The PDK used here is IHP SG13G2 with a modified .lib file: the timing, capacitance and power values were changed, while the .lef, .gds and wire RC files are unchanged. All results below are for the modified .lib, and differ from what the original PDK gives.

--- src/rtl/beam_sum_sequencer.sv ---
// Serial channel summer: accumulates NUM_CH signed samples per frame with one adder
// and hands the frame sum off on a valid/ready output. Optional channel mask via BEAM_CHMASK_EN.
module beam_sum_sequencer #(
    parameter int NUM_CH = 8,
    parameter int IN_W   = 19,
    parameter int OUT_W  = 23
) (
    input  logic              clk,
    input  logic              rst_n,
    input  logic              start,
    input  logic              abort,
    input  logic              in_valid,
    output logic              in_ready,
    input  logic [IN_W-1:0]   in_data,
`ifdef BEAM_CHMASK_EN
    input  logic [NUM_CH-1:0] ch_mask,
`endif
    output logic              out_valid,
    input  logic              out_ready,
    output logic [OUT_W-1:0]  out_sum,
    output logic              ovf,
    output logic              busy,
    output logic [3:0]        ch_idx
);

    typedef enum logic [1:0] {
        IDLE  = 2'd0,
        ACCUM = 2'd1,
        HOLD  = 2'd2
    } state_t;

    localparam logic [3:0] LAST_IDX = 4'(NUM_CH - 1);

    state_t           state;
    state_t           next_state;
    logic [OUT_W-1:0] acc;
    logic [OUT_W-1:0] sample_ext;
    logic [OUT_W-1:0] addend;
    logic [OUT_W-1:0] sum;
    logic             beat;
    logic             last_beat;
    logic             add_ovf;

`ifdef BEAM_CHMASK_EN
    logic [NUM_CH-1:0] mask_q;
    logic [15:0]       mask_ext;
    assign mask_ext = 16'(mask_q);
    assign addend   = mask_ext[ch_idx] ? sample_ext : '0;
`else
    assign addend   = sample_ext;
`endif

    assign sample_ext = {{(OUT_W-IN_W){in_data[IN_W-1]}}, in_data};
    assign sum        = acc + addend;
    assign add_ovf    = (acc[OUT_W-1] == addend[OUT_W-1]) && (sum[OUT_W-1] != acc[OUT_W-1]);
    assign beat       = in_valid && (state == ACCUM);
    assign last_beat  = beat && (ch_idx == LAST_IDX);

    // All handshake/status outputs decode directly from the state register.
    assign in_ready  = (state == ACCUM);
    assign out_valid = (state == HOLD);
    assign busy      = (state != IDLE);

    always_ff @(posedge clk or negedge rst_n) begin
        if (!rst_n) begin
            state <= IDLE;
        end else begin
            state <= next_state;
        end
    end

    always_comb begin
        next_state = state;
        if (abort) begin
            next_state = IDLE;
        end else begin
            case (state)
                IDLE:    if (start) next_state = ACCUM;
                ACCUM:   if (last_beat) next_state = HOLD;
                HOLD:    if (out_ready) next_state = IDLE;
                default: next_state = IDLE;
            endcase
        end
    end

    // Abort clears the partial frame; out_sum keeps the last handed-off value.
    always_ff @(posedge clk or negedge rst_n) begin
        if (!rst_n) begin
            acc     <= '0;
            ch_idx  <= '0;
            ovf     <= 1'b0;
            out_sum <= '0;
`ifdef BEAM_CHMASK_EN
            mask_q  <= '0;
`endif
        end else if (abort) begin
            acc    <= '0;
            ch_idx <= '0;
            ovf    <= 1'b0;
        end else begin
            case (state)
                IDLE: begin
                    if (start) begin
                        acc    <= '0;
                        ch_idx <= '0;
                        ovf    <= 1'b0;
`ifdef BEAM_CHMASK_EN
                        mask_q <= ch_mask;
`endif
                    end
                end
                ACCUM: begin
                    if (beat) begin
                        acc <= sum;
                        if (add_ovf) begin
                            ovf <= 1'b1;
                        end
                        if (last_beat) begin
                            out_sum <= sum;
                            ch_idx  <= '0;
                        end else begin
                            ch_idx <= ch_idx + 4'd1;
                        end
                    end
                end
                default: begin
                end
            endcase
        end
    end

endmodule
--- config.mk ---
export PLATFORM = ihp-sg13g2
export DESIGN_NAME = beam_sum_sequencer
export DESIGN_NICKNAME = d
export VERILOG_FILES = /design/src/rtl/beam_sum_sequencer.sv
export SDC_FILE = /design/constraint.sdc
export NUM_CORES = 1
export LEC_CHECK = 0
export ABC_CLOCK_PERIOD_IN_PS = 2370
export BUFFER_PORTS_ARGS = -buffer_cell sg13g2_buf_4
export CAP_MARGIN = 30
export CORE_MARGIN = 20
export CORE_UTILIZATION = 50
export CTS_CLUSTER_DIAMETER = 40
export DETAILED_ROUTE_END_ITERATION = 7
export LIB_FILES = /design/modified/sg13g2_stdcell_typ_1p20V_25C.lib
export PLACE_DENSITY = 0.72
export SYNTH_ARGS = -nofsm -noshare
export SYNTH_HDL_FRONTEND = slang
export SYNTH_SLANG_ARGS = --single-unit
--- constraint.sdc ---
create_clock -name clk -period 2.37 [get_ports clk]
set_input_delay 0.3555 -clock clk [delete_from_list [all_inputs] [get_ports clk]]
set_output_delay 0.3555 -clock clk [all_outputs]
set_load 0.01 [all_outputs]
--- ihp-sg13g2_excerpts/config.mk ---
# From ihp-sg13g2/config.mk (excerpt)
# A value set with ?= is a default, which the design's own settings replace.
export DONT_USE_CELLS += \
sg13g2_lgcp_1 \
sg13g2_sighold \
sg13g2_slgcp_1 \
sg13g2_dfrbp_2
export MIN_ROUTING_LAYER    ?= Metal2
export MAX_ROUTING_LAYER    ?= Metal5
--- ihp-sg13g2_excerpts/tech.lef ---
# From ihp-sg13g2/lef/sg13g2_tech.lef (excerpt)
LAYER Metal1
  TYPE ROUTING ;
  DIRECTION HORIZONTAL ;
  PITCH 0.42 ;
  WIDTH 0.16 ;
END Metal1
LAYER Metal2
  TYPE ROUTING ;
  DIRECTION VERTICAL ;
  PITCH 0.48 ;
  WIDTH 0.20 ;
END Metal2
LAYER Metal3
  TYPE ROUTING ;
  DIRECTION HORIZONTAL ;
  PITCH 0.42 ;
  WIDTH 0.20 ;
END Metal3
LAYER Metal4
  TYPE ROUTING ;
  DIRECTION VERTICAL ;
  PITCH 0.48 ;
  WIDTH 0.20 ;
END Metal4
LAYER Metal5
  TYPE ROUTING ;
  DIRECTION HORIZONTAL ;
  PITCH 0.42 ;
  WIDTH 0.20 ;
END Metal5
# From ihp-sg13g2/lef/sg13g2_stdcell.lef (excerpt)
SITE CoreSite
  CLASS CORE ;
  SIZE 0.48 BY 3.78 ;
END CoreSite
--- ihp-sg13g2_excerpts/setRC.tcl ---
# From ihp-sg13g2/setRC.tcl (excerpt)
# kohm/um and pF/um, for estimates until the routed wires are extracted.
set_layer_rc -layer Metal2 -resistance 2.53519E-03 -capacitance 1.69121E-04
set_layer_rc -layer Metal3 -resistance 1.54329E-03 -capacitance 1.82832E-04
set_layer_rc -layer Metal4 -resistance 6.31424E-04 -capacitance 1.66454E-04
set_layer_rc -layer Metal5 -resistance 6.84051E-04 -capacitance 8.57431E-05
set_wire_rc -signal -resistance 2.07259E-03 -capacitance 1.73072E-04
set_wire_rc -clock -resistance 2.48603E-03 -capacitance 1.44812E-04
--- ihp-sg13g2_excerpts/modified/cells.lib ---
/* Modified .lib (not the original IHP SG13G2 values) */
/* An excerpt, not the whole library; the values are the modified ones that the flow read. Cells:
   for some kinds of gate, the type with the most total area after synthesis of run 1. It also
   covers part of the worst setup path after layout of run 1. Delay tables are given for some arcs
   of that path, cut to the rows and columns near its slews and loads. Of an arc's conditions, only
   those that set its delay on the path are kept. Further tables are examples, with their first few
   index points only. Other cells, attributes and tables are omitted. */
/* /design/modified/sg13g2_stdcell_typ_1p20V_25C.lib (modified) */
library (sg13g2_stdcell_typ_1p20V_25C) {
  delay_model : table_lookup;
  capacitive_load_unit (1,pf);
  leakage_power_unit : "1pW";
  time_unit : "1ns";
  voltage_unit : "1V";
  nom_voltage : 1.2;
  power_lut_template (POWER_7x7ds1) {
    variable_1 : input_transition_time;
    variable_2 : total_output_net_capacitance;
  }
  lu_table_template (TIMING_DELAY_7x7ds1) {
    variable_1 : input_net_transition;
    variable_2 : total_output_net_capacitance;
  }
  power_lut_template (passive_POWER_7x1ds1) {
    variable_1 : input_transition_time;
  }
  cell (sg13g2_a21o_1) {
    area : 12.7008;
    cell_leakage_power : 126.637;
    pin (X) {
      direction : "output";
      function : "((A1*A2)+B1)";
      max_capacitance : 0.3;
    }
    pin (A1) {
      direction : "input";
      capacitance : 0.00266323;
    }
    pin (A2) {
      direction : "input";
      capacitance : 0.00275119;
    }
    pin (B1) {
      direction : "input";
      capacitance : 0.002579;
    }
  }
  cell (sg13g2_a221oi_1) {
    area : 14.5152;
    pin (Y) {
      direction : "output";
      function : "!((A1*A2)+(B1*B2)+C1)";
      max_capacitance : 0.3;
      timing () {
        related_pin : "B2";
        timing_sense : negative_unate;
        timing_type : combinational;
        when : "(A1 * !A2 * B1 * !C1)";
        cell_fall (TIMING_DELAY_7x7ds1) {
          index_1 ("0.0186, 0.0966, 0.174");
          index_2 ("0.001, 0.0234");
          values ( \
            "0.052381, 0.151785", \
            "0.0840071, 0.191226", \
            "0.105446, 0.225462" \
          );
        }
      }
    }
    pin (A1) {
      direction : "input";
      capacitance : 0.00290722;
    }
    pin (A2) {
      direction : "input";
      capacitance : 0.00294242;
    }
    pin (B1) {
      direction : "input";
      capacitance : 0.00286604;
    }
    pin (B2) {
      direction : "input";
      capacitance : 0.00296018;
    }
    pin (C1) {
      direction : "input";
      capacitance : 0.00279878;
    }
  }
  cell (sg13g2_and2_1) {
    area : 9.072;
    cell_leakage_power : 165.132;
    pin (X) {
      direction : "output";
      function : "(A*B)";
      max_capacitance : 0.3;
      timing () {
        related_pin : "B";
        timing_sense : positive_unate;
        timing_type : combinational;
        cell_fall (TIMING_DELAY_7x7ds1) {
          index_1 ("0.0966, 0.174");
          index_2 ("0.001, 0.0234, 0.039");
          values ( \
            "0.120734, 0.192221, 0.235865", \
            "0.149869, 0.223028, 0.266821" \
          );
        }
      }
    }
    pin (A) {
      direction : "input";
      capacitance : 0.00216118;
    }
    pin (B) {
      direction : "input";
      capacitance : 0.0021557;
    }
  }
  cell (sg13g2_buf_1) {
    area : 7.2576;
    cell_leakage_power : 115.833;
    pin (X) {
      direction : "output";
      function : "A";
      max_capacitance : 0.3;
    }
    pin (A) {
      direction : "input";
      capacitance : 0.00176544;
    }
  }
  cell (sg13g2_buf_4) {
    area : 14.5152;
    pin (X) {
      direction : "output";
      function : "A";
      max_capacitance : 1.2;
      timing () {
        related_pin : "A";
        timing_sense : positive_unate;
        timing_type : combinational;
        cell_rise (TIMING_DELAY_7x7ds1) {
          index_1 ("0.0186, 0.0966, 0.174");
          index_2 ("0.001, 0.0936");
          values ( \
            "0.0559815, 0.115713", \
            "0.088924, 0.14959", \
            "0.112235, 0.174854" \
          );
        }
      }
    }
    pin (A) {
      direction : "input";
      capacitance : 0.00288768;
    }
  }
  cell (sg13g2_dfrbpq_1) {
    area : 48.9888;
    cell_leakage_power : 428.833;
    pin (Q) {
      direction : "output";
      function : "IQ";
      max_capacitance : 0.3;
      timing () {
        related_pin : "CLK";
        timing_sense : non_unate;
        timing_type : rising_edge;
        cell_rise (TIMING_DELAY_7x7ds1) {
          index_1 ("0.0186, 0.0966");
          index_2 ("0.001, 0.0234");
          values ( \
            "0.121923, 0.172814", \
            "0.151229, 0.202568" \
          );
        }
      }
    }
    pin (CLK) {
      direction : "input";
      capacitance : 0.00276968;
      internal_power () {
        rise_power (passive_POWER_7x1ds1) {
          index_1 ("0.0186, 0.0966");
          values ( \
            "0.0119305, 0.0115133" \
          );
        }
      }
    }
    pin (D) {
      direction : "input";
      capacitance : 0.00141962;
    }
    pin (RESET_B) {
      direction : "input";
      capacitance : 0.00508666;
    }
    ff (IQ,IQN) {
      clear : "RESET_B'";
      clocked_on : "CLK";
      next_state : "D";
    }
  }
  cell (sg13g2_inv_1) {
    area : 5.4432;
    cell_leakage_power : 68.6735;
    pin (Y) {
      direction : "output";
      function : "!(A)";
      max_capacitance : 0.3;
      timing () {
        related_pin : "A";
        timing_sense : negative_unate;
        timing_type : combinational;
        cell_rise (TIMING_DELAY_7x7ds1) {
          index_1 ("0.0186, 0.0966");
          index_2 ("0.001, 0.0234");
          values ( \
            "0.0275567, 0.113762", \
            "0.0533768, 0.170688" \
          );
        }
      }
    }
    pin (A) {
      direction : "input";
      capacitance : 0.00217926;
    }
  }
  cell (sg13g2_mux2_2) {
    area : 19.9584;
    cell_leakage_power : 467.031;
    pin (X) {
      direction : "output";
      function : "(!S*A0)+(S*A1)";
      max_capacitance : 0.6;
      timing () {
        related_pin : "A0";
        timing_sense : positive_unate;
        timing_type : combinational;
        cell_rise (TIMING_DELAY_7x7ds1) {
          index_1 ("0.0186, 0.0966");
          index_2 ("0.001, 0.0468");
          values ( \
            "0.109814, 0.20467", \
            "0.155781, 0.251182" \
          );
        }
      }
    }
    pin (A0) {
      direction : "input";
      capacitance : 0.00235627;
    }
    pin (A1) {
      direction : "input";
      capacitance : 0.00244398;
    }
    pin (S) {
      direction : "input";
      capacitance : 0.00428585;
    }
  }
  cell (sg13g2_nand2_1) {
    area : 7.2576;
    cell_leakage_power : 89.3702;
    pin (Y) {
      direction : "output";
      function : "!(A*B)";
      max_capacitance : 0.3;
      internal_power () {
        related_pin : "B";
        rise_power (POWER_7x7ds1) {
          index_1 ("0.0186, 0.0966, 0.174");
          index_2 ("0.001, 0.0234, 0.039");
          values ( \
            "0.00186061, 0.00200133, 0.00197779", \
            "0.0017151, 0.00187149, 0.00187645", \
            "0.00182606, 0.00181267, 0.00184806" \
          );
        }
      }
    }
    pin (A) {
      direction : "input";
      capacitance : 0.00271277;
    }
    pin (B) {
      direction : "input";
      capacitance : 0.00279943;
    }
  }
  cell (sg13g2_nand3_1) {
    area : 9.072;
    pin (Y) {
      direction : "output";
      function : "!(A*B*C)";
      max_capacitance : 0.3;
      timing () {
        related_pin : "C";
        timing_sense : negative_unate;
        timing_type : combinational;
        cell_fall (TIMING_DELAY_7x7ds1) {
          index_1 ("0.174, 0.3294, 0.6408");
          index_2 ("0.001, 0.0234, 0.039");
          values ( \
            "0.105882, 0.265194, 0.365533", \
            "0.130644, 0.313155, 0.419273", \
            "0.162953, 0.392592, 0.511375" \
          );
        }
      }
    }
    pin (A) {
      direction : "input";
      capacitance : 0.00270698;
    }
    pin (B) {
      direction : "input";
      capacitance : 0.00282892;
    }
    pin (C) {
      direction : "input";
      capacitance : 0.00280042;
    }
  }
  cell (sg13g2_nor3_1) {
    area : 9.072;
    cell_leakage_power : 82.7232;
    pin (Y) {
      direction : "output";
      function : "!(A+B+C)";
      max_capacitance : 0.3;
    }
    pin (A) {
      direction : "input";
      capacitance : 0.00301098;
    }
    pin (B) {
      direction : "input";
      capacitance : 0.00302226;
    }
    pin (C) {
      direction : "input";
      capacitance : 0.00289876;
    }
  }
  cell (sg13g2_nor4_2) {
    area : 21.7728;
    pin (Y) {
      direction : "output";
      function : "!(A+B+C+D)";
      max_capacitance : 0.6;
      timing () {
        related_pin : "A";
        timing_sense : negative_unate;
        timing_type : combinational;
        cell_rise (TIMING_DELAY_7x7ds1) {
          index_1 ("0.0966, 0.174");
          index_2 ("0.001, 0.0468");
          values ( \
            "0.124361, 0.375029", \
            "0.139516, 0.392805" \
          );
        }
      }
    }
    pin (A) {
      direction : "input";
      capacitance : 0.00575888;
    }
    pin (B) {
      direction : "input";
      capacitance : 0.00571716;
    }
    pin (C) {
      direction : "input";
      capacitance : 0.00567206;
    }
    pin (D) {
      direction : "input";
      capacitance : 0.00553397;
    }
  }
  cell (sg13g2_o21ai_1) {
    area : 9.072;
    cell_leakage_power : 169.698;
    pin (Y) {
      direction : "output";
      function : "!((A1+A2)*B1)";
      max_capacitance : 0.3;
      timing () {
        related_pin : "A2";
        timing_sense : negative_unate;
        timing_type : combinational;
        cell_rise (TIMING_DELAY_7x7ds1) {
          index_1 ("0.0186, 0.0966");
          index_2 ("0.001, 0.0234, 0.039");
          values ( \
            "0.0695957, 0.257473, 0.385246", \
            "0.104598, 0.29987, 0.428062" \
          );
        }
      }
      internal_power () {
        related_pin : "B1";
        rise_power (POWER_7x7ds1) {
          index_1 ("0.0186, 0.0966, 0.174");
          index_2 ("0.001, 0.0234, 0.039");
          values ( \
            "0.00131187, 0.00170969, 0.00170378", \
            "0.00119306, 0.00152686, 0.00155704", \
            "0.00130792, 0.0014148, 0.00152043" \
          );
        }
      }
    }
    pin (A1) {
      direction : "input";
      capacitance : 0.0023938;
    }
    pin (A2) {
      direction : "input";
      capacitance : 0.00237183;
    }
    pin (B1) {
      direction : "input";
      capacitance : 0.00227884;
    }
  }
  cell (sg13g2_or2_1) {
    area : 9.072;
    cell_leakage_power : 117.193;
    pin (X) {
      direction : "output";
      function : "(A+B)";
      max_capacitance : 0.3;
      timing () {
        related_pin : "B";
        timing_sense : positive_unate;
        timing_type : combinational;
        cell_rise (TIMING_DELAY_7x7ds1) {
          index_1 ("0.0186, 0.0966, 0.174");
          index_2 ("0.001, 0.0234, 0.039");
          values ( \
            "0.078286, 0.176724, 0.241712", \
            "0.129547, 0.22903, 0.294239", \
            "0.161689, 0.262437, 0.327402" \
          );
        }
      }
    }
    pin (A) {
      direction : "input";
      capacitance : 0.00209844;
    }
    pin (B) {
      direction : "input";
      capacitance : 0.00195255;
    }
  }
  cell (sg13g2_xnor2_1) {
    area : 14.5152;
    pin (Y) {
      direction : "output";
      function : "!(A^B)";
      max_capacitance : 0.3;
      timing () {
        related_pin : "B";
        timing_sense : non_unate;
        timing_type : combinational;
        cell_rise (TIMING_DELAY_7x7ds1) {
          index_1 ("0.174, 0.3294, 0.6408");
          index_2 ("0.001, 0.0234, 0.039");
          values ( \
            "0.139781, 0.375746, 0.512668", \
            "0.175812, 0.465747, 0.615309", \
            "0.224749, 0.6037, 0.786454" \
          );
        }
      }
    }
    pin (A) {
      direction : "input";
      capacitance : 0.004385;
    }
    pin (B) {
      direction : "input";
      capacitance : 0.00396888;
    }
  }
  cell (sg13g2_xor2_1) {
    area : 14.5152;
    cell_leakage_power : 131.22;
    pin (X) {
      direction : "output";
      function : "(A^B)";
      max_capacitance : 0.3;
    }
    pin (A) {
      direction : "input";
      capacitance : 0.00448131;
    }
    pin (B) {
      direction : "input";
      capacitance : 0.00400578;
    }
  }
}
(results with the modified .lib)
The excerpt's cells in the synthesized netlist of run 1:

Instances and area
* dfrbpq_1: number 53, total area 2596.4 um2
* o21ai_1: number 52, total area 471.7 um2
* nand2_1: number 59, total area 428.2 um2
* a21o_1: number 33, total area 419.1 um2
* xor2_1: number 23, total area 333.8 um2
* xnor2_1: number 21, total area 304.8 um2
* buf_1: number 35, total area 254.0 um2
* nor3_1: number 19, total area 172.4 um2
* mux2_2: number 5, total area 99.8 um2
* a221oi_1: number 6, total area 87.1 um2
* or2_1: number 8, total area 72.6 um2
* inv_1: number 12, total area 65.3 um2
* and2_1: number 7, total area 63.5 um2
* nand3_1: number 7, total area 63.5 um2
* buf_4: number 3, total area 43.5 um2
* nor4_2: number 1, total area 21.8 um2
* other types (16): number 70, total area 702.1 um2
* all cells: number 414, total area 6199.8 um2

Worst setup path after layout of run 1, arc by arc:

Loads are pin plus wire capacitance. Wire resistance can move a delay away from a plain table lookup.

* path type: input to register
* arrival at the input port: 0.3555 ns

Arc by arc
* buf_4: pins A->X, transitions rise->rise, input wire delay 0.0000 ns, slew at the input 0.0001 ns, fanout 3, output load 0.0123 pF, arc delay 0.0554 ns, output arrival 0.4110 ns
* or2_1: pins A->X, transitions rise->rise, input wire delay 0.0002 ns, slew at the input 0.0226 ns, fanout 5, output load 0.0199 pF, arc delay 0.1710 ns, output arrival 0.5821 ns
* and3_1: pins B->X, transitions rise->rise, input wire delay 0.0000 ns, slew at the input 0.1326 ns, fanout 3, output load 0.0093 pF, arc delay 0.2094 ns, output arrival 0.7915 ns
* or2_1: pins B->X, transitions rise->rise, input wire delay 0.0001 ns, slew at the input 0.0690 ns, fanout 1, output load 0.0064 pF, arc delay 0.1353 ns, output arrival 0.9269 ns
* a221oi_1: pins B2->Y, transitions rise->fall, input wire delay 0.0001 ns, slew at the input 0.0548 ns, fanout 1, output load 0.0086 pF, arc delay 0.1018 ns, output arrival 1.0287 ns
* nor4_2: pins A->Y, transitions fall->rise, input wire delay 0.0001 ns, slew at the input 0.1261 ns, fanout 3, output load 0.0169 pF, arc delay 0.2175 ns, output arrival 1.2463 ns
* nand3_1: pins C->Y, transitions rise->fall, input wire delay 0.0003 ns, slew at the input 0.1816 ns, fanout 2, output load 0.0075 pF, arc delay 0.1537 ns, output arrival 1.4003 ns
* and2_1: pins B->X, transitions fall->fall, input wire delay 0.0001 ns, slew at the input 0.0996 ns, fanout 3, output load 0.0144 pF, arc delay 0.1646 ns, output arrival 1.5650 ns
* o21ai_1: pins A2->Y, transitions fall->rise, input wire delay 0.0001 ns, slew at the input 0.0681 ns, fanout 2, output load 0.0118 pF, arc delay 0.1851 ns, output arrival 1.7502 ns
* xnor2_1: pins B->Y, transitions rise->rise, input wire delay 0.0001 ns, slew at the input 0.1787 ns, fanout 2, output load 0.0102 pF, arc delay 0.2388 ns, output arrival 1.9891 ns
* a21oi_1: pins A2->Y, transitions rise->fall, input wire delay 0.0001 ns, slew at the input 0.1960 ns, fanout 1, output load 0.0032 pF, arc delay 0.1126 ns, output arrival 2.1018 ns
* o21ai_1: pins A2->Y, transitions fall->rise, input wire delay 0.0000 ns, slew at the input 0.0629 ns, fanout 1, output load 0.0029 pF, arc delay 0.1057 ns, output arrival 2.2075 ns

* arrival time: 2.2075 ns
* required time: 2.4446 ns
* setup slack: 0.2371 ns

(results with the modified .lib)
==> out/qor.csv, run 1 <==
stage;metric;value;unit
clock_network;Clk Latency, worst-skew pair;180;ps
final_layout;fraction of layout cells with a size suffix above 1;17.2;%
sta;Tmin final;2130;ps
clock_network;clock buffer depth;2;
floorplan;num rows;28;
critical_path;R2R Setup Slk;280;ps
detailed_routing;final antenna-violating net count;0;
detailed_routing;Metal4 WL;325;um
global_route;initial antenna violation count;0;
sta;setup_tns;0;ps
status;status;completed;
placed_design;RePlAce Congestion;0.512;
final_layout;final core occ;59.6;%
floorplan;Die Ht;151;um
critical_path;worst path required time;2440;ps
logic_synthesis;Synth Area per Inst;15.0;um^2
logic_synthesis;Yosys warnings;1;
floorplan;die width;151;um
pwr;Clk pwr share;20.6;%
sta;Max Slew Vio Count;0;
placed_design;Inst Count DP;454;
critical_path;CP peak stage delay;240;ps
logic_synthesis;number of distinct library cells after synthesis;32;
clock_network;post-CTS setup buffers;0;
sta;relative slew slack;88.2;%
global_route;largest net degree at the start of global routing;9;
clock_network;H-tree depth;3;
clock_network;CTS Sinks;53;
final_layout;most frequent cells in the layout;buf_4 (67), nand2_1 (59), dfrbpq_1 (53), o21ai_1 (52), a21o_1 (33);
critical_path;maximum fanout along the worst path;5;
clock_network;TritonCTS clock tree;done;
sta;Hold Vio Cnt, Final;0;
floorplan;Top-Level Pins;56;
floorplan;die area;0.0229;mm^2
global_route;first-pass GRT wire length;18.1;mm
worst_hold_path;Worst Hold Launch;ch_idx[3];
final_layout;# diodes;0;
detailed_routing;drt wl/cell;23.9;um
final_layout;Syn-to-layout area delta;12.8;%
logic_synthesis;Synth Cell Area;0.00620;mm^2
detailed_routing;via count;2840;
pwr;total power;2.03;mW
floorplan;initial core utilization;52.8;%
final_layout;commonest non-fill, non-tap cell in the layout;buf_4;
critical_path;Setup crit start kind;input pin;
worst_hold_path;Hold Path Depth;1;
detailed_routing;Vias/cell;6.09;
pwr;Pint;1.68;mW
final_layout;post-route cell area;0.00699;mm^2
global_route;global route overflow;0;
critical_path;CP cell instances;buf_4 > or2_1 > and3_1 > or2_1 > a221oi_1 > nor4_2 > nand3_1 > and2_1 > o21ai_1 > xnor2_1 > a21oi_1 > o21ai_1;
logic_synthesis;Cells after Synth;414;
logic_synthesis;post-synthesis sequential area ratio;41.9;%
detailed_routing;Metal2 WL;6.05;mm
floorplan;tap cells;0;
pwr;Flop pwr share;67.2;%
worst_hold_path;Worst Hold Path EP;ch_idx[3];
pwr;LEAKAGE;287;nW
global_route;total global-route track usage;6.79;%
clock_network;post_cts resized;0;
critical_path;Crit. End Element;flip-flop;
placed_design;HPWL after DPL;8.75;mm
detailed_routing;WL Metal3;4.78;mm
logic_synthesis;syn nets;439;
floorplan;CORE AREA;0.0117;mm^2
sta;crit share post-route;90.0;%
worst_hold_path;worst min path class;reg2reg;
sta;max-fanout violation count;0;
detailed_routing;Post-Route WL;11.2;mm
detailed_routing;Starting DRT DRC Count;176;
critical_path;crit path max-delay cell type;xnor2_1;
sta;Fmax;469;MHz
critical_path;WP data arrival;2210;ps
pwr;Comb power frac;12.2;%
placed_design;PortBufs;55;
critical_path;WS Path Type;in2reg;
detailed_routing;DRC viols;0;
critical_path;reg2reg start;acc[4];
detailed_routing;DR pass1 iterations;4;
logic_synthesis;Synth Register Bits;53;
flow_run;# Max-Cap Violations;0;
detailed_routing;DR top layer;Metal5;
clock_network;CTS root buf;buf_4;
global_route;vias in the first global route;2856;
clock_network;Worst-path clk slew;40;ps
final_layout;Finished Layout Cells;466;
pwr;Pwr Density;290;mW/mm^2
final_layout;Layout Nets;490;
pwr;Worst VDD drop;3.29;mV
clock_network;TritonCTS buffer count;9;
critical_path;Crit Reg-Reg Endpoint;acc[15];
critical_path;Worst R2R Path Depth;11;
sta;slew at the pin closest to its max-slew limit;297;ps
pwr;Sw Share;16.9;%
pwr;Psw;0.342;mW
placed_design;Post-DP Area;0.00682;mm^2
sta;Setup Viol. Count Final;0;
sta;Clock Skews;5.09;ps
clock_network;CTS Hold Buffers Added;0;
sta;RSZ-0062 raised after global routing;no;
## stage by stage
| stage | setup WS (ps) | hold WS (ps) |
|---|---|---|
| after floorplan | 379 | 234 |
| after global placement | 186 | 224 |
| after detailed placement | 65.5 | 230 |
| after CTS | 250 | 240 |
| after global routing | 126 | 251 |
| final | 237 | 234 |
## logic make-up after synthesis
kind of cell	Yosys count	share of synthesized area [%]
AOI/OAI and AO/OA	113	19.3
xor gates and xnor gates	44	10.3
buffers and inverters	55	7.29
DFF	53	41.9
muxes	7	2.19
and+or+nand+nor	142	19.1
## flip-flops by register name, summed over array words and instances, names as in the netlist
register  flops
acc          23
ch_idx        4
out_sum      23
ovf           1
state         2
## cells in the mapped netlist
cell | instances | area [um^2]
nand3b_1 | 2 | 25.4
or2_2 | 1 | 10.9
nor2_1 | 22 | 160
buf_2 | 2 | 18.1
a221oi_1 | 6 | 87.1
or3_1 | 1 | 12.7
a21o_2 | 1 | 14.5
a21o_1 | 33 | 419
and2_2 | 1 | 10.9
buf_4 | 3 | 43.5
and3_1 | 3 | 38.1
nor3_1 | 19 | 172
a21oi_2 | 2 | 29.0
xor2_1 | 23 | 334
and2_1 | 7 | 63.5
a21oi_1 | 18 | 163
nand2_1 | 59 | 428
xnor2_1 | 21 | 305
mux2_1 | 2 | 36.3
nor4_2 | 1 | 21.8
or2_1 | 8 | 72.6
buf_1 | 35 | 254
nor2b_1 | 3 | 27.2
o21ai_1 | 52 | 472
a22oi_1 | 1 | 10.8
inv_1 | 12 | 65.3
dfrbpq_1 | 53 | 2600
buf_8 | 3 | 70.8
nand3_1 | 7 | 63.5
mux2_2 | 5 | 99.8
nand2b_1 | 7 | 63.5
nor2_2 | 1 | 10.9
## power by group through the flow
| stage | combinational [mW] | clock (mW) | sequential (mW) |
|---|---|---|---|
| after floorplan | 0.193 | 0 | 1.36 |
| final | 0.247 | 0.417 | 1.36 |
| after detailed placement | 0.246 | 0 | 1.38 |
| after CTS | 0.248 | 0.424 | 1.36 |
| after global routing | 0.272 | 0.461 | 1.36 |
| after global placement | 0.239 | 0 | 1.38 |
## critical path: cells and delay by family
kind / cells / cell delay, ps
simple gates: 6 / 1050
compound gates: 4 / 510
xor+xnor: 1 / 240
buf+inv: 1 / 60
## how the worst max path moves through the flow
stage | from | depth (start not counted) | end | slack, ps
after floorplan | in_data[0] | 12 | out_sum[22] | 380
after global placement | in_data[6] | 12 | out_sum[22] | 190
after detailed placement | in_data[6] | 12 | out_sum[21] | 70
after CTS | in_data[6] | 12 | out_sum[21] | 250
after global routing | in_data[6] | 12 | out_sum[20] | 130
final | in_data[6] | 12 | acc[15] | 240
## metal layers
metal | up-vias | global-route usage, %
Metal5 | - | 0
Metal4 | 2 | 0.237
Metal3 | 44 | 10.3
Metal2 | 1273 | 17.5
Metal1 | 1521 | -
## layout make-up
type	instances	area [um^2]
Sequential cell	53	2600
Timing Repair Buffer	83	1000
Fill cell	627	4740
Inverter	12	65.3
Multi-Input combinational cell	306	3150
Clock buffer	12	174
Note: power is estimated with default switching activity, not from simulation.
==> inputs of run 2 (changes only) <==
- CORE_ASPECT_RATIO: default -> 0.9
- CORE_UTILIZATION: 50 -> 58
- PLACE_DENSITY: 0.72 -> 0.82
(results with the modified .lib)
==> run 2 against run 1 <==
Register-to-register slack gained 30 ps. Combinational power about the same. First-iteration DRC count increased by 15%. Fmax rose by 1.4%. Wire length decreased by 2.6%. Hold slack about the same. Critical endpoint is now out_sum[21]. Largest power group unchanged.
==> out/qor.csv, run 2 (synthesized netlist as in run 1, its figures left out) <==
stage;metric;value;unit
floorplan;num rows;25;
detailed_routing;final antenna-violating net count;0;
worst_hold_path;worst min path class;reg2reg;
placed_design;HPWL after DPL;8.63;mm
final_layout;Syn-to-layout area delta;12.5;%
final_layout;most frequent cells in the layout;buf_4 (67), nand2_1 (59), dfrbpq_1 (53), o21ai_1 (52), a21o_1 (33);
critical_path;Most Frequent Cell on Critical Path;or2_1;
floorplan;tap cells;0;
sta;setup_tns;0;ps
clock_network;post_cts resized;0;
critical_path;maximum fanout along the worst path;6;
final_layout;Layout Nets;488;
clock_network;CTS root buf;buf_4;
floorplan;initial core utilization;60.5;%
clock_network;Clk Latency, worst-skew pair;170;ps
sta;slew at the pin closest to its max-slew limit;330;ps
floorplan;CORE AREA;0.0103;mm^2
global_route;total global-route track usage;7.41;%
critical_path;worst path required time;2430;ps
pwr;Pwr Density;288;mW/mm^2
critical_path;Buf+Inv Stages, Crit Path;1;
pwr;LEAKAGE;215;nW
critical_path;CP peak stage delay;270;ps
sta;max-fanout violation count;0;
sta;Tmin final;2100;ps
sta;Setup Viol. Count Final;0;
placed_design;PortBufs;55;
global_route;first-pass GRT wire length;17.7;mm
critical_path;CP cell instances;buf_4 > or2_1 > and3_1 > or2_1 > a221oi_1 > nor4_2 > a21o_2 > a21oi_2 > nor2_2 > mux2_2 > xnor2_1 > o21ai_1;
sta;Hold Vio Cnt, Final;0;
status;status;completed;
final_layout;Fillers;513;
sta;RSZ-0062 raised after global routing;no;
detailed_routing;Metal2 WL;6.12;mm
placed_design;RePlAce Congestion;0.487;
critical_path;Crit. End Element;flip-flop;
final_layout;commonest non-fill, non-tap cell in the layout;buf_4;
final_layout;# diodes;0;
critical_path;R2R Setup Slk;310;ps
final_layout;fraction of layout cells with a size suffix above 1;17.0;%
global_route;global route overflow;0;
sta;Max Slew Vio Count;0;
pwr;Sw Share;16.2;%
pwr;Psw;0.326;mW
detailed_routing;drt wl/cell;23.4;um
global_route;vias in the first global route;2854;
clock_network;clock buffer depth;2;
clock_network;TritonCTS clock tree;done;
sta;crit share post-route;88.8;%
global_route;initial antenna violation count;0;
floorplan;die width;149;um
detailed_routing;Post-Route WL;10.9;mm
final_layout;top flop regs;acc (23), out_sum (23), ch_idx (4);
sta;Fmax;475;MHz
detailed_routing;DR pass1 iterations;4;
pwr;Comb power frac;12.2;%
detailed_routing;Metal4 WL;217;um
flow_run;# Max-Cap Violations;0;
clock_network;CTS Sinks;53;
clock_network;CTS Hold Buffers Added;0;
clock_network;post-CTS setup buffers;0;
detailed_routing;via count;2802;
detailed_routing;Vias/cell;6.04;
clock_network;H-tree depth;3;
critical_path;WP data arrival;2170;ps
pwr;Worst VDD drop;3.00;mV
detailed_routing;DRC viols;0;
critical_path;family with the most delay on the worst path;simple AND/OR/NAND/NOR gates;
critical_path;crit path max-delay cell type;mux2_2;
critical_path;Setup crit start kind;input pin;
pwr;Flop pwr share;67.8;%
global_route;largest net degree at the start of global routing;9;
sta;Clock Skews;5.81;ps
floorplan;Die Ht;138;um
detailed_routing;Starting DRT DRC Count;202;
floorplan;die area;0.0206;mm^2
pwr;Clk pwr share;20.0;%
clock_network;TritonCTS buffer count;9;
detailed_routing;WL Metal3;4.53;mm
floorplan;Top-Level Pins;56;
clock_network;Worst-path clk slew;40;ps
pwr;Pint;1.68;mW
critical_path;WS Path Type;in2reg;
sta;Hold WS;234;ps
sta;relative slew slack;86.9;%
==> run 2: changes by cell type in the layout (fill, tap and decap cells not counted), sizes merged <==
| cell | previous run | this run |
|---|---|---|
| buf | 95 | 93 |
==> run 2: area by class of cell <==
type,count,area (um^2),share of cell area [%]
sequential,53,2600,37.2
timing repair buffer,81,987,14.2
multi-input combinational,306,3150,45.2
inverter,12,65.3,0.937
clock buffer,12,174,2.50
==> run 2: per-layer routing <==
| metal | vias up | part of all wire [%] | GRT usage, % |
|---|---|---|---|
| Metal5 | - | 0 | 0 |
| Metal4 | 0 | 2.0 | 0 |
| Metal3 | 44 | 42 | 11.1 |
| Metal2 | 1241 | 56 | 19.4 |
| Metal1 | 1517 | - | - |
==> run 2: stage by stage <==
stage	worst slack (ps)	total power [mW]	cell area, um^2	util (%)	instances
final	266	2.01	6970	68.0	464
after global routing	106	2.08	6970	68.0	464
after CTS	272	2.02	6970	68.0	464
after detailed placement	101	1.62	6800	66.3	452
after global placement	184	1.61	6800	66.3	452
after floorplan	379	1.56	6200	-	414
==> run 2: power by group through the flow <==
stage | clock network (mW) | registers [mW] | logic [mW]
3_5_place_dp | 0 | 1.38 | 0.243
6_report | 0.402 | 1.36 | 0.245
2_1_floorplan | 0 | 1.36 | 0.193
4_1_cts | 0.413 | 1.36 | 0.244
5_1_grt | 0.447 | 1.36 | 0.268
3_3_place_gp | 0 | 1.38 | 0.235
==> run 2: final timing paths <==
path                             from          end  cells after the start
max in group asynchronous       rst_n      acc[17]                      4
min reg2reg                 ch_idx[3]    ch_idx[3]                      1
max reg2reg                    acc[6]  out_sum[21]                     11
min                         ch_idx[3]    ch_idx[3]                      1
min in group asynchronous       rst_n   out_sum[4]                      1
max                        in_data[6]  out_sum[21]                     12
==> inputs of run 3 (changes only) <==
- CORE_MARGIN: 20 -> default
(results with the modified .lib)
==> run 3 against run 2 <==
Non-clock buffer count grew 1. Setup slack got worse by 16 ps. Wire length up 0.43%. Clock skew fell by 1.1 ps. Combinational power hardly changed. Count of clock-buffer cells in the layout is the same. Final cell count increased by 0.22%. Sequential power about the same. Flip-flop and latch count unchanged. Fmax down 0.74%. Critical path type unchanged. Largest power group unchanged.
==> out/qor.csv, run 3 (synthesized netlist as in run 1, its figures left out) <==
stage;metric;value;unit
sta;Tmin final;2120;ps
detailed_routing;Post-Route WL;10.9;mm
detailed_routing;via count;2911;
global_route;first-pass GRT wire length;17.9;mm
clock_network;CTS Sinks;53;
sta;setup ws final;250;ps
pwr;Clk pwr share;20.2;%
sta;crit share post-route;89.4;%
global_route;initial antenna violation count;0;
final_layout;Syn-to-layout area delta;12.6;%
floorplan;Die Ht;133;um
placed_design;Post-Place Setup Slack;69.2;ps
detailed_routing;DRC viols;0;
clock_network;CTS Hold Buffers Added;0;
sta;RSZ-0062 raised after global routing;no;
pwr;Worst VDD drop;3.57;mV
sta;slew at the pin closest to its max-slew limit;302;ps
critical_path;WP data arrival;2200;ps
critical_path;Crit. End Element;flip-flop;
pwr;total power;2.02;mW
flow_run;# Max-Cap Violations;0;
global_route;gr busiest metal;Metal2;
sta;max-fanout violation count;0;
sta;setup_tns;0;ps
pwr;Pint;1.68;mW
clock_network;clock buffer depth;2;
placed_design;Inst Count DP;453;
sta;relative slew slack;88.0;%
final_layout;post-route cell area;0.00698;mm^2
global_route;vias in the first global route;2929;
critical_path;worst path required time;2450;ps
sta;Hold Vio Cnt, Final;0;
final_layout;Layout Nets;489;
pwr;LEAKAGE;217;nW
placed_design;PortBufs;55;
pwr;Comb power frac;12.2;%
worst_hold_path;worst min path class;reg2reg;
placed_design;Post-DP Area;0.00681;mm^2
sta;Fmax;472;MHz
clock_network;TritonCTS clock tree;done;
clock_network;TritonCTS buffer count;9;
placed_design;RePlAce Congestion;0.476;
sta;Hold WS;232;ps
final_layout;Finished Layout Cells;465;
critical_path;CP peak stage delay;280;ps
global_route;largest net degree at the start of global routing;9;
global_route;GR Layer Usage Metal4;0;%
critical_path;WS Path Type;in2reg;
final_layout;Reg area;0.00260;mm^2
detailed_routing;Starting DRT DRC Count;167;
critical_path;maximum fanout along the worst path;6;
clock_network;Clk Latency, worst-skew pair;180;ps
sta;Max Slew Vio Count;0;
floorplan;initial core utilization;60.5;%
critical_path;CP cell instances;buf_4 > or2_1 > and3_1 > or2_1 > a221oi_1 > nor4_2 > a21o_2 > a21oi_2 > nor2_2 > mux2_2 > o21ai_1 > mux2_1;
global_route;global route overflow;0;
floorplan;die width;144;um
clock_network;Worst-path clk slew;40;ps
final_layout;top flop regs;acc (23), out_sum (23), ch_idx (4);
floorplan;tap cells;0;
clock_network;H-tree depth;3;
placed_design;HPWL after DPL;8.71;mm
global_route;Metal2 Usage GRT;20.2;%
pwr;Flop pwr share;67.6;%
detailed_routing;drt wl/cell;23.5;um
final_layout;# diodes;0;
status;status;completed;
critical_path;Most Frequent Cell on Critical Path;or2_1;
sta;Clock Skews;4.68;ps
detailed_routing;Vias/cell;6.26;
critical_path;Buf+Inv Stages, Crit Path;1;
detailed_routing;DR pass1 iterations;4;
final_layout;Fillers;500;
final_layout;final core occ;68.1;%
final_layout;Multi-input gate area;0.00315;mm^2
final_layout;most frequent cells in the layout;buf_4 (67), nand2_1 (59), dfrbpq_1 (53), o21ai_1 (52), a21o_1 (33);
pwr;Psw;0.333;mW
critical_path;Setup crit start kind;input pin;
detailed_routing;final antenna-violating net count;0;
critical_path;family with the most delay on the worst path;simple AND/OR/NAND/NOR gates;
pwr;Pwr Density;289;mW/mm^2
clock_network;post_cts resized;0;
final_layout;commonest non-fill, non-tap cell in the layout;buf_4;
global_route;total global-route track usage;8.01;%
floorplan;Top-Level Pins;56;
final_layout;fraction of layout cells with a size suffix above 1;17.0;%
floorplan;num rows;25;
pwr;Sw Share;16.5;%
floorplan;CORE AREA;0.0103;mm^2
clock_network;post-CTS setup buffers;0;
sta;Setup Viol. Count Final;0;
clock_network;CTS root buf;buf_4;
critical_path;crit path max-delay cell type;mux2_2;
global_route;Metal3 track utilization from global routing;12.6;%
floorplan;die area;0.0192;mm^2
==> run 3: changes by cell type in the layout (fill, tap and decap cells not counted), sizes merged <==
cell / delta
buf: +1
==> run 3: path summary, 6_finish.rpt <==
path | startpoint | endpoint | slack (ps) | cells after the start
max reg2reg | acc[4] | acc[21] | 300 | 11
min in group asynchronous | rst_n | acc[5] | 330 | 1
max in group asynchronous | rst_n | out_sum[11] | 1660 | 3
min | ch_idx[3] | ch_idx[3] | 230 | 1
max | in_data[6] | acc[21] | 250 | 12
min reg2reg | ch_idx[3] | ch_idx[3] | 230 | 1
==> run 3: power by group through the flow <==
stage	combinational [mW]	clock [mW]	sequential, mW
after detailed placement	0.245	0	1.38
after global placement	0.236	0	1.38
after floorplan	0.193	0	1.36
final	0.246	0.407	1.36
after global routing	0.273	0.447	1.36
after CTS	0.246	0.411	1.36
==> run 3: final cells by class <==
type / instances / area share (%)
Clock buffer: 12 / 2.49
Multi-Input combinational cell: 306 / 45.1
Timing Repair Buffer: 82 / 14.2
Sequential cell: 53 / 37.2
Inverter: 12 / 0.936
==> run 3: layer usage <==
metal	routed length [um]	vias up
Metal1	-	1521
Metal3	4470	58
Metal4	221	0
Metal2	6220	1332
Metal5	0	-
